## config.mk

```make
export PLATFORM = asap7
export DESIGN_NAME = cl2_pl_exu_wbck
export DESIGN_NICKNAME = d
export VERILOG_FILES = /design/src/rtl/cl2_pl_exu_wbck.sv
export SDC_FILE = /design/constraint.sdc
export NUM_CORES = 1
export LEC_CHECK = 0
export BUFFER_PORTS_ARGS = -buffer_cell BUFx2_ASAP7_75t_R
export CAP_MARGIN = 20
export CORE_ASPECT_RATIO = 0.8
export CORE_MARGIN = 2
export CORE_UTILIZATION = 40
export CORNER = TC
export DETAILED_ROUTE_END_ITERATION = 6
export GPL_ROUTABILITY_DRIVEN = 0
export PLACE_DENSITY = 0.72
export REMOVE_ABC_BUFFERS = 1
export SYNTH_ARGS = -nofsm -noshare
export SYNTH_HDL_FRONTEND = slang
export SYNTH_SLANG_ARGS = --single-unit
```

## constraint.sdc

```tcl
# times in ps, capacitances in fF
create_clock -name clk_i -period 430 [get_ports clk_i]
set_input_delay 0 -clock clk_i [delete_from_list [all_inputs] [get_ports clk_i]]
set_output_delay 0 -clock clk_i [all_outputs]
set_load 3 [all_outputs]
```

## src/rtl/cl2_pl_exu_wbck.sv

```systemverilog
// CL2 pipelined EXU write-back stage: arbitrates ALU/LSU/MDU results onto the
// single regfile write port and tracks pending long-latency destinations.
module cl2_pl_exu_wbck #(
  parameter int unsigned XLEN       = 32,
  parameter int unsigned REG_NUM    = 32,
  parameter int unsigned REG_WIDTH  = 5,
  parameter int unsigned STARVE_MAX = 4
) (
  input  logic                 clk_i,
  input  logic                 rst_i,
  input  logic                 alu_valid_i,
  output logic                 alu_ready_o,
  input  logic [REG_WIDTH-1:0] alu_idx_i,
  input  logic [XLEN-1:0]      alu_dat_i,
  input  logic                 lsu_valid_i,
  output logic                 lsu_ready_o,
  input  logic [REG_WIDTH-1:0] lsu_idx_i,
  input  logic [XLEN-1:0]      lsu_dat_i,
  input  logic                 mdu_valid_i,
  output logic                 mdu_ready_o,
  input  logic [REG_WIDTH-1:0] mdu_idx_i,
  input  logic [XLEN-1:0]      mdu_dat_i,
  input  logic                 sb_set_i,
  input  logic [REG_WIDTH-1:0] sb_idx_i,
  output logic [REG_NUM-1:0]   sb_busy_o,
  output logic                 wd_wen_o,
  output logic [REG_WIDTH-1:0] wd_idx_o,
  output logic [XLEN-1:0]      wd_dat_o
);

  localparam int unsigned CW = $clog2(STARVE_MAX + 1);

  typedef enum logic [1:0] {SRC_NONE, SRC_ALU, SRC_LSU, SRC_MDU} src_e;

  src_e                 grant;
  logic [CW-1:0]        starve_cnt;
  logic                 alu_first;
  logic [REG_WIDTH-1:0] win_idx;
  logic [XLEN-1:0]      win_dat;
  logic                 win_clr;
  logic [REG_NUM-1:0]   busy_next;

  assign alu_first = (starve_cnt == CW'(STARVE_MAX));

  // Ready is gated by rst_i so a handshake during reset is never accepted.
  always_comb begin
    grant = SRC_NONE;
    if (!rst_i) begin
      if (alu_first && alu_valid_i) grant = SRC_ALU;
      else if (lsu_valid_i)         grant = SRC_LSU;
      else if (mdu_valid_i)         grant = SRC_MDU;
      else if (alu_valid_i)         grant = SRC_ALU;
    end
  end

  assign alu_ready_o = (grant == SRC_ALU);
  assign lsu_ready_o = (grant == SRC_LSU);
  assign mdu_ready_o = (grant == SRC_MDU);

  always_comb begin
    win_idx = alu_idx_i;
    win_dat = alu_dat_i;
    win_clr = 1'b0;
    case (grant)
      SRC_LSU: begin win_idx = lsu_idx_i; win_dat = lsu_dat_i; win_clr = 1'b1; end
      SRC_MDU: begin win_idx = mdu_idx_i; win_dat = mdu_dat_i; win_clr = 1'b1; end
      default: ;
    endcase
  end

  // Clear is applied before set so a same-index set/clear leaves the bit busy.
  always_comb begin
    busy_next = sb_busy_o;
    if (win_clr)  busy_next[win_idx]  = 1'b0;
    if (sb_set_i) busy_next[sb_idx_i] = 1'b1;
    busy_next[0] = 1'b0;
  end

  always_ff @(posedge clk_i or posedge rst_i) begin
    if (rst_i) begin
      starve_cnt <= '0;
      sb_busy_o  <= '0;
      wd_wen_o   <= 1'b0;
      wd_idx_o   <= '0;
      wd_dat_o   <= '0;
    end else begin
      if (!alu_valid_i || alu_ready_o) starve_cnt <= '0;
      else if (!alu_first)             starve_cnt <= starve_cnt + CW'(1);
      sb_busy_o <= busy_next;
      if (grant != SRC_NONE) begin
        wd_wen_o <= (win_idx != '0);
        wd_idx_o <= win_idx;
        wd_dat_o <= win_dat;
      end else begin
        wd_wen_o <= 1'b0;
      end
    end
  end

endmodule

```

* After elaboration in Yosys (flattened, before gate mapping)
Cells that the tools add are included.
Widths: inputs -> output; s select.
** Storage, ports and cells
- Register bits after elaboration :: 72
- Input bits :: 122
- Output and inout bits :: 73
- Logic and storage cells :: 43
** Cells by class
- $add $sub $neg :: 1
- Magnitude comparators :: 4
- Equality and inequality tests :: 5
- Multiplexer cells :: 17
- Bitwise logic cells :: 3
- Reduce and logical (&&, ||, !) cells :: 8
** Operators by type and width (number)
- $mux 32 :: 2
- $pmux 32 s2 :: 1
- $and 32x32->32 :: 1
- $not 32->32 :: 1
- $or 32x32->32 :: 1
- $lt 5x6->1 const B :: 2
- $demux 1 s5 :: 2
- $ge 5x1->1 const B :: 2
- $pmux 5 s2 :: 1
- $mux 2 :: 4
- $mux 3 :: 2
- $mux 1 :: 5
- $reduce_bool 5->1 :: 1
- $eq 2x2->1 const B :: 2
- $add 3x1->3 const B :: 1
- $eq 3x3->1 const B :: 1
- $logic_and 1x1->1 :: 3
- $eq 2x1->1 const B :: 1
- $ne 2x1->1 const B :: 1
- $reduce_bool 2->1 :: 1
- $reduce_or 2->1 :: 1
- $logic_not 1->1 :: 1
- $logic_or 1x1->1 :: 1

* Longest topological paths before layout
Gate-level depths: netlist of run 1.
- Depth after elaboration :: 16
- Mapped depth :: 8
- Depth with buffers taken out :: 6

* Worst setup path before layout of run 1
Ideal clock, no wire load.
- Path type :: input to register
- From :: in rst_i
- To :: reg sb_busy_o[24]
- Library setup time :: 27.8 ps
- Data arrival time :: 269.0 ps
- Data required time :: 402.2 ps
- Path slack :: 133.2 ps
- Cell stages on the path :: 8
- Path buffers :: 2
- Cell sequence :: INVx3 > OA31x2 > NAND2x2 > BUFx6f > OA21x2 > BUFx3 > AND4x1 > OAI22x1
** Between the ends
- Cells in the longest elaborated chain, start to end :: 12
** RTL lines
- start: declaration :: RTL line 10 : input logic rst_i,
- $mux 2 * :: RTL line 48 : if (!rst_i) begin
- $eq 2x2->1 :: RTL line 64 : case (grant)
- $pmux 5 s2 :: RTL line 64
- $lt 5x6->1 (not written as such) / $ge 5x1->1 (equally long branches) :: RTL line 74 : if (win_clr) busy_next[win_idx] = 1'b0;
- $logic_and 1x1->1 (not written as such) :: RTL line 74
- $mux 1 (not written as such) :: RTL line 74
- $demux 1 s5 :: RTL line 74
- $not 32->32 (no line)
- $and 32x32->32 (no line)
- $mux 32 * :: RTL line 74
- $or 32x32->32 (no line)
- $mux 32 * :: RTL line 75 : if (sb_set_i) busy_next[sb_idx_i] = 1'b1;
- via busy_next[24] :: RTL line 41 : logic [REG_NUM-1:0] busy_next;
- end signal: assignment :: RTL line 89 : sb_busy_o <= busy_next;
- end: declaration :: RTL line 25 : output logic [REG_NUM-1:0] sb_busy_o,
Mark *: on every way through the listed nets, which the timed path passes. The rest lies on a longest branch.
A chain may end at the register's enable or synchronous reset.

* Worst setup path in the final report of run 1
- From :: reg starve_cnt[0]
- To :: reg wd_dat_o[19]
** Between the ends
- Cells in the longest elaborated chain, start to end :: 6
** RTL lines
- start: declaration :: RTL line 36 : logic [CW-1:0] starve_cnt;
- start signal: assignment :: RTL line 88 : else if (!alu_first) starve_cnt <= starve_cnt + CW'(1);
- $eq 3x3->1 * :: RTL line 43 : assign alu_first = (starve_cnt == CW'(STARVE_MAX));
- $logic_and 1x1->1 * :: RTL line 49 : if (alu_first && alu_valid_i) grant = SRC_ALU;
- $mux 2 * :: RTL line 49
- $mux 2 * :: RTL line 48
- $eq 2x2->1 :: RTL line 64
- $pmux 32 s2 :: RTL line 64
- end signal: assignment :: RTL line 93 : wd_dat_o <= win_dat;
- end: declaration :: RTL line 28 : output logic [XLEN-1:0] wd_dat_o
Mark *: on every way between the ends. The rest lies on a longest branch, timed or not.

==> reports/results.ini, run 1 <==
[run_status]
status = finished clean

[floorplan]
dieHeight_um = 15.0
coreArea_um2 = 148
dieArea_um2 = 267
io-pin-count = 195
die_w_um = 17.8
start_util_pct = 41.0
rows = 40

[global_routing]
grt_pass1_wl_mm = 3.00
grt_pass1_vias = 5740
grt_max_degree = 74
grt_overflow = 0
grt_use_total_pct = 8.67

[timing]
skew_ps = 4.35
max_slew_margin_pct = 23.8
setup_viol = 0
setup_tns_ps = 0
rsz0062_at_grt = no
max_freq_mhz = 2810
final.setup.worst_slack_ps = 73.6
worst_pin_slew_ps = 244
min_period_over_period_pct = 82.9
slew_viol_final = 0
fin_crit_ps = 356
hold_viol_final = 0
holdWs_ps = 4.15

[detailed_routing]
viasPerCell = 6.69
routed_wl_mm = 2.02
vias = 6238
post-route-drc-count = 0
wire_per_inst_um = 2.16
dr.first_iter.drc_count = 157
drtAntennaViolNets = 0
firstDrtPassIters = 4

[clock_network]
cts_buffers = 9
cts_resized = 0
tritoncts = built
cts_setup_buffers = 0
clk_path_buf_depth = 2
h-tree-depth = 3
cts_root_buf = BUFx4
clk_pin_slew_ps = 23
hold_buffers = 129
clk_latency_ps = 64
clkSinkCount = 72

[worst_setup_path]
critPathRequiredTime_ps = 478
critPathMostFrequentCell = BUFx2
critPathMaxStageDelay_ps = 83
criticalPathCategory = reg2reg
worst-path-max-fanout = 34
startpoint_type = flip-flop
path_cells = NAND2x1 > OA31x2 > AND2x2 > AO222x2 > BUFx2 > OA21x2 > BUFx2
worst-path-buf-inv = 2
crit_path_top_delay_cell = DFFASRHQNx1
endpoint_kind = flip-flop
arrival_ps = 404
crit_family = compound AO/OA/AOI/OAI gates

[yosys]
yosysTopAreaCellShare_pct = 44.9
synthSimpleGateAreaFrac_pct = 16.7
yosysSeqAreaShare_pct = 44.9
ys_ff_latch = 72
synth_fa_ha_area_share_pct = 0
yosys-top-cells-count = INVx1, DFFASRHQNx1, OA21x2
synth_top_area_cell = DFFASRHQNx1
synth_most_common_cell = INVx1
ys.flop_type = DFFASRHQNx1
synthArstFlopShare_pct = 100
ys_types = 30
synth_compound_area_share_pct = 27.7
synth_area_um2 = 60.8
postSynthAreaPerCell_um2 = 0.142
yosys-top-cells-area = DFFASRHQNx1, AO222x2, OA21x2
ys_warn_count = 1
synth_xor_area_share_pct = 0.264
synth_comb_area_leader = compound AO/OA/AOI/OAI gates
syn-instance-count = 427

[placement]
dp_hpwl_mm = 1.44
portBuffers = 193
dpl_worst_slack_ps = 98.7

[layout]
fin_nets = 971
area_delta_synth_final_pct = 52.7
diodes = 0
fillers = 736
drive_gt1_share_pct = 56.0

[power]
p_leak_nw = 65.8
power.density_mw_per_mm2 = 7460
vdd_drop_max_v = 0.00315

[job]
drv_cap = 0

[hold_path]
worstHoldPathType = in2reg

[worst register-to-register path: cells and delay by family (launching register included)]
family                 cells  stage delay (ps)
flip-flops                 1               83
buffers and inverters      2               38
AND/OR/NAND/NOR            2               96
AO/OA/AOI/OAI              3              125
[path summary, 6_finish.rpt]
path | from | slack, ps | end | depth (start not counted)
worst min-delay path | alu_valid_i | 4 | starve_cnt[2] | 5
worst max register to register | starve_cnt[0] | 74 | wd_dat_o[19] | 7
min in group asynchronous | rst_i | 10 | starve_cnt[2] | 4
worst max-delay path | starve_cnt[0] | 74 | wd_dat_o[19] | 7
max in group asynchronous | rst_i | 352 | sb_busy_o[1] | 4
worst min register to register | sb_busy_o[31] | 57 | sb_busy_o[31] | 1
[placed cells by master (no fill, tap or decap), drive strengths merged, types with 2 or more instances in the layout]
cell type    n
AND2         5
AND3         6
AND4        33
AO21        12
AO222       32
BUF        387
DFFASRHQN   72
INV         84
NAND2       38
NOR2         6
OA21        43
OA211        3
OAI21        9
OAI22       28
OR2          2
OR3         10
OR4          4
TIEHI       72
[cell families after synthesis]
kind of cell,count (synthesis)
buffers and inverters,116
AO/OA/AOI/OAI,129
AND/OR/NAND/NOR,107
other,2
flip-flops,72
XOR/XNOR,1
[state kept, by name (all words and copies together) (netlist names)]
| register | count |
|---|---|
| wd_dat_o | 32 |
| sb_busy_o | 31 |
| wd_wen_o | 1 |
| starve_cnt | 3 |
| wd_idx_o | 5 |
[cell type report]
type	instances	area [um2]	area share (%)
Timing Repair Buffer	373	27.3	29.4
Sequential cell	72	27.3	29.4
Clock inverter	1	0.0729	0.0785
Tie cell	73	3.19	3.44
Multi-Input combinational cell	237	27.2	29.3
Inverter	83	3.66	3.94
Tap cell	80	2.33	2.51
Clock buffer	14	1.78	1.92
[power breakdown]
part	internal (W)	switching, W	total (W)	leakage (nW)
logic	0.000136	0.000142	0.000278	50.0
clock network	0.0000775	0.0000670	0.000145	2.38
registers	0.000236	0.0000345	0.000270	13.4
[stage by stage]
step	instance area [um2]	total power (W)	std cells	util, %
detailed placement	78.3	0.000516	743	52.8
CTS	89.5	0.000685	887	60.4
finish	92.9	0.000693	933	62.7
global placement	78.3	0.000514	743	52.8
global route	92.9	0.000717	933	62.7
floorplan	61.3	0.000425	465	-
[layer usage]
layer | vias to the layer above | wire [um] | GRT usage (%)
M4 | 163 | 209 | 3.50
M3 | 530 | 946 | 16.7
M2 | 3255 | 651 | 17.2
M5 | 0 | 213 | 5.45
M6 | 0 | 0 | 0
M7 | - | 0 | 0
M1 | 2290 | - | -
Power figures use the tool's default switching activity.
==> run 2, diff against run 1 <==
Clock period 430 ps to 330 ps, I/O delays scaled along.
==> run 2 against run 1 <==
Compared with the run above: sequential share of layout area increased by 0.074 points; routed wire length increased by 1.8%; cell count decreased by 0.54%; via count increased by 0.48%; critical path type unchanged; design area decreased by 0.25%; global-route usage increased by 0.25 points; combinational power increased by 28%; first-iteration DRC count increased by 1.3%; largest cell class is now registers; highest routed layer unchanged.
==> reports/results.ini, run 2 (synthesis gave the netlist of run 1 again) <==
[power]
vdd_drop_max_v = 0.00418  ; was 0.00315 V
seqPwrFrac_pct = 38.9  ; was 39.0%
p_leak_nw = 65.7  ; was 65.8 nW
power.density_mw_per_mm2 = 9720  ; was 7460 mW/mm2
p_sw_w = 0.000316  ; was 0.000243 W
p_int_w = 0.000585  ; was 0.000449 W
power_frac_clock_pct = 21.5  ; was 20.9%
power.share.combinational_pct = 39.6  ; was 40.2%
switching_share_pct = 35.1  ; about the same

[worst_setup_path]
worst-path-buf-inv = 2  ; unchanged
critPathRequiredTime_ps = 388  ; was 478 ps
criticalPathCategory = reg2reg  ; unchanged
worst-path-max-fanout = 32  ; was 34
path_cells = NAND2x1 > OA31x2 > NAND2x2 > BUFx3 > AO222x2 > BUFx2 > OA21x2  ; was NAND2x1 > OA31x2 > AND2x2 > AO222x2 > BUFx2 > OA21x2 > BUFx2
endpoint_kind = flip-flop  ; unchanged
arrival_ps = 373  ; was 404 ps
crit_path_top_delay_cell = DFFASRHQNx1  ; unchanged
crit_family = compound AO/OA/AOI/OAI gates  ; unchanged
critPathMaxStageDelay_ps = 70  ; was 83 ps
startpoint_type = flip-flop  ; unchanged

[layout]
largest_register = wd_dat_o  ; unchanged
fin_nets = 966  ; was 971
mostFrequentLayoutCells = BUFx2, INVx1, DFFASRHQNx1, TIEHIx1, OA21x2  ; unchanged
largest_registers = wd_dat_o (32), sb_busy_o (31), wd_idx_o (5)  ; unchanged
area_delta_synth_final_pct = 52.3  ; was 52.7%
instances_no_fill = 928  ; was 933
largest_reg_flops = 32  ; unchanged
fin_util_pct = 62.5  ; was 62.7%
diodes = 0  ; unchanged
drive_gt1_share_pct = 55.8  ; was 56.0%
mostFrequentLayoutCell = BUFx2  ; unchanged

[clock_network]
clk_pin_slew_ps = 22  ; was 23 ps
clk_path_buf_depth = 2  ; unchanged
cts_buffers = 9  ; unchanged
cts_resized = 0  ; unchanged
cts_root_buf = BUFx4  ; unchanged
clk_latency_ps = 63  ; was 64 ps
clkSinkCount = 72  ; unchanged
tritoncts = built  ; unchanged
h-tree-depth = 3  ; unchanged

[timing]
max_freq_mhz = 3180  ; was 2810 MHz
worst_pin_slew_ps = 195  ; was 244 ps
setup_viol = 0  ; unchanged
max_slew_margin_pct = 39.2  ; was 23.8%
hold_viol_final = 0  ; unchanged
skew_ps = 3.84  ; was 4.35 ps
rsz0062_at_grt = no  ; unchanged
slew_viol_final = 0  ; unchanged
min_period_over_period_pct = 95.4  ; was 82.9%
holdWs_ps = 3.34  ; was 4.15 ps
fin_crit_ps = 315  ; was 356 ps

[global_routing]
grt_pass1_vias = 5838  ; was 5,740
grt_max_degree = 75  ; was 74
grt_pass1_wl_mm = 3.08  ; was 3.00 mm
grt_overflow = 0  ; unchanged
grt_use_total_pct = 8.92  ; was 8.67%

[detailed_routing]
vias = 6268  ; was 6,238
firstDrtPassIters = 4  ; unchanged
drtAntennaViolNets = 0  ; unchanged
post-route-drc-count = 0  ; unchanged
wire_per_inst_um = 2.21  ; was 2.16 um
routed_wl_mm = 2.06  ; was 2.02 mm
viasPerCell = 6.75  ; was 6.69
dr.first_iter.drc_count = 159  ; was 157

[run_status]
status = finished clean  ; unchanged

[floorplan]
die_w_um = 17.8  ; unchanged
dieHeight_um = 15.0  ; unchanged
coreArea_um2 = 148  ; unchanged
io-pin-count = 195  ; unchanged
rows = 40  ; unchanged
dieArea_um2 = 267  ; unchanged
start_util_pct = 41.0  ; unchanged

[placement]
dpl.cell_count = 745  ; was 743
portBuffers = 193  ; unchanged
dp_hpwl_mm = 1.45  ; was 1.44 mm

[job]
drv_cap = 0  ; unchanged

[hold_path]
worstHoldPathType = in2reg  ; unchanged

run 2: cell types whose count changed in the layout (fill, tap and decap cells not counted), sizes merged:
cell and change:
BUF -5
run 2: layout make-up:
class / instances / area, um2
clock inverters: 1 / 0.0729
flip-flops and latches: 72 / 27.3
well taps: 80 / 2.33
multi-input cells: 237 / 27.2
repair buffers: 368 / 27.0
tie cells: 73 / 3.19
inverters: 83 / 3.66
fillers: 722 / 55.5
clock buffers: 14 / 1.85
run 2: per-layer routing:
| layer | wire length, um | global-route usage, % | up-vias |
|---|---|---|---|
| M5 | 213 | 6.26 | 0 |
| M2 | 632 | 17.6 | 3229 |
| M3 | 982 | 17.2 | 595 |
| M4 | 227 | 3.00 | 164 |
| M1 | - | - | 2280 |
| M7 | 0 | 0 | - |
| M6 | 0 | 0 | 0 |
run 2: stage by stage:
step | worst slack [ps] | TNS (ps) | total power, W | instance area [um2]
global placement | 29.8 | 0 | 0.000668 | 78.4
CTS | 0.971 | 0 | 0.000897 | 91.4
global route | 5.62 | 0 | 0.000930 | 92.6
floorplan | -27.9 | -1011 | 0.000554 | 61.3
finish | 15.1 | 0 | 0.000900 | 92.6
detailed placement | 26.8 | 0 | 0.000671 | 78.4
run 2: what timing repair did:
action	4_1_cts	5_1_grt
setup endpoints to repair	0	28
setup buffers	0	2
hold endpoints to repair	141	11
hold buffers	152	14
run 2: power by group through the flow:
stage	Combinational, W	Clock (W)	Sequential (W)
after detailed placement	0.000313	0	0.000357
final	0.000356	0.000194	0.000350
after floorplan	0.000203	0	0.000351
after global placement	0.000311	0	0.000356
after global routing	0.000373	0.000203	0.000353
after CTS	0.000351	0.000196	0.000351
run 2: tightest hold or removal path: stages:
cell and delay (ps):
BUFx2 15, AO222x2 27, BUFx2 18, OA21x2 22
run 2: final timing paths:
check / start / endpoint / slack (ps) / depth (start not counted)
worst max-delay path: starve_cnt[1] / wd_dat_o[27] / 15 / 7
worst min-delay path: alu_dat_i[22] / wd_dat_o[22] / 3 / 4
worst max register to register: starve_cnt[1] / wd_dat_o[27] / 15 / 7
worst min register to register: sb_busy_o[30] / sb_busy_o[30] / 58 / 1
max in group asynchronous: rst_i / wd_dat_o[10] / 269 / 5
min in group asynchronous: rst_i / starve_cnt[2] / 11 / 5
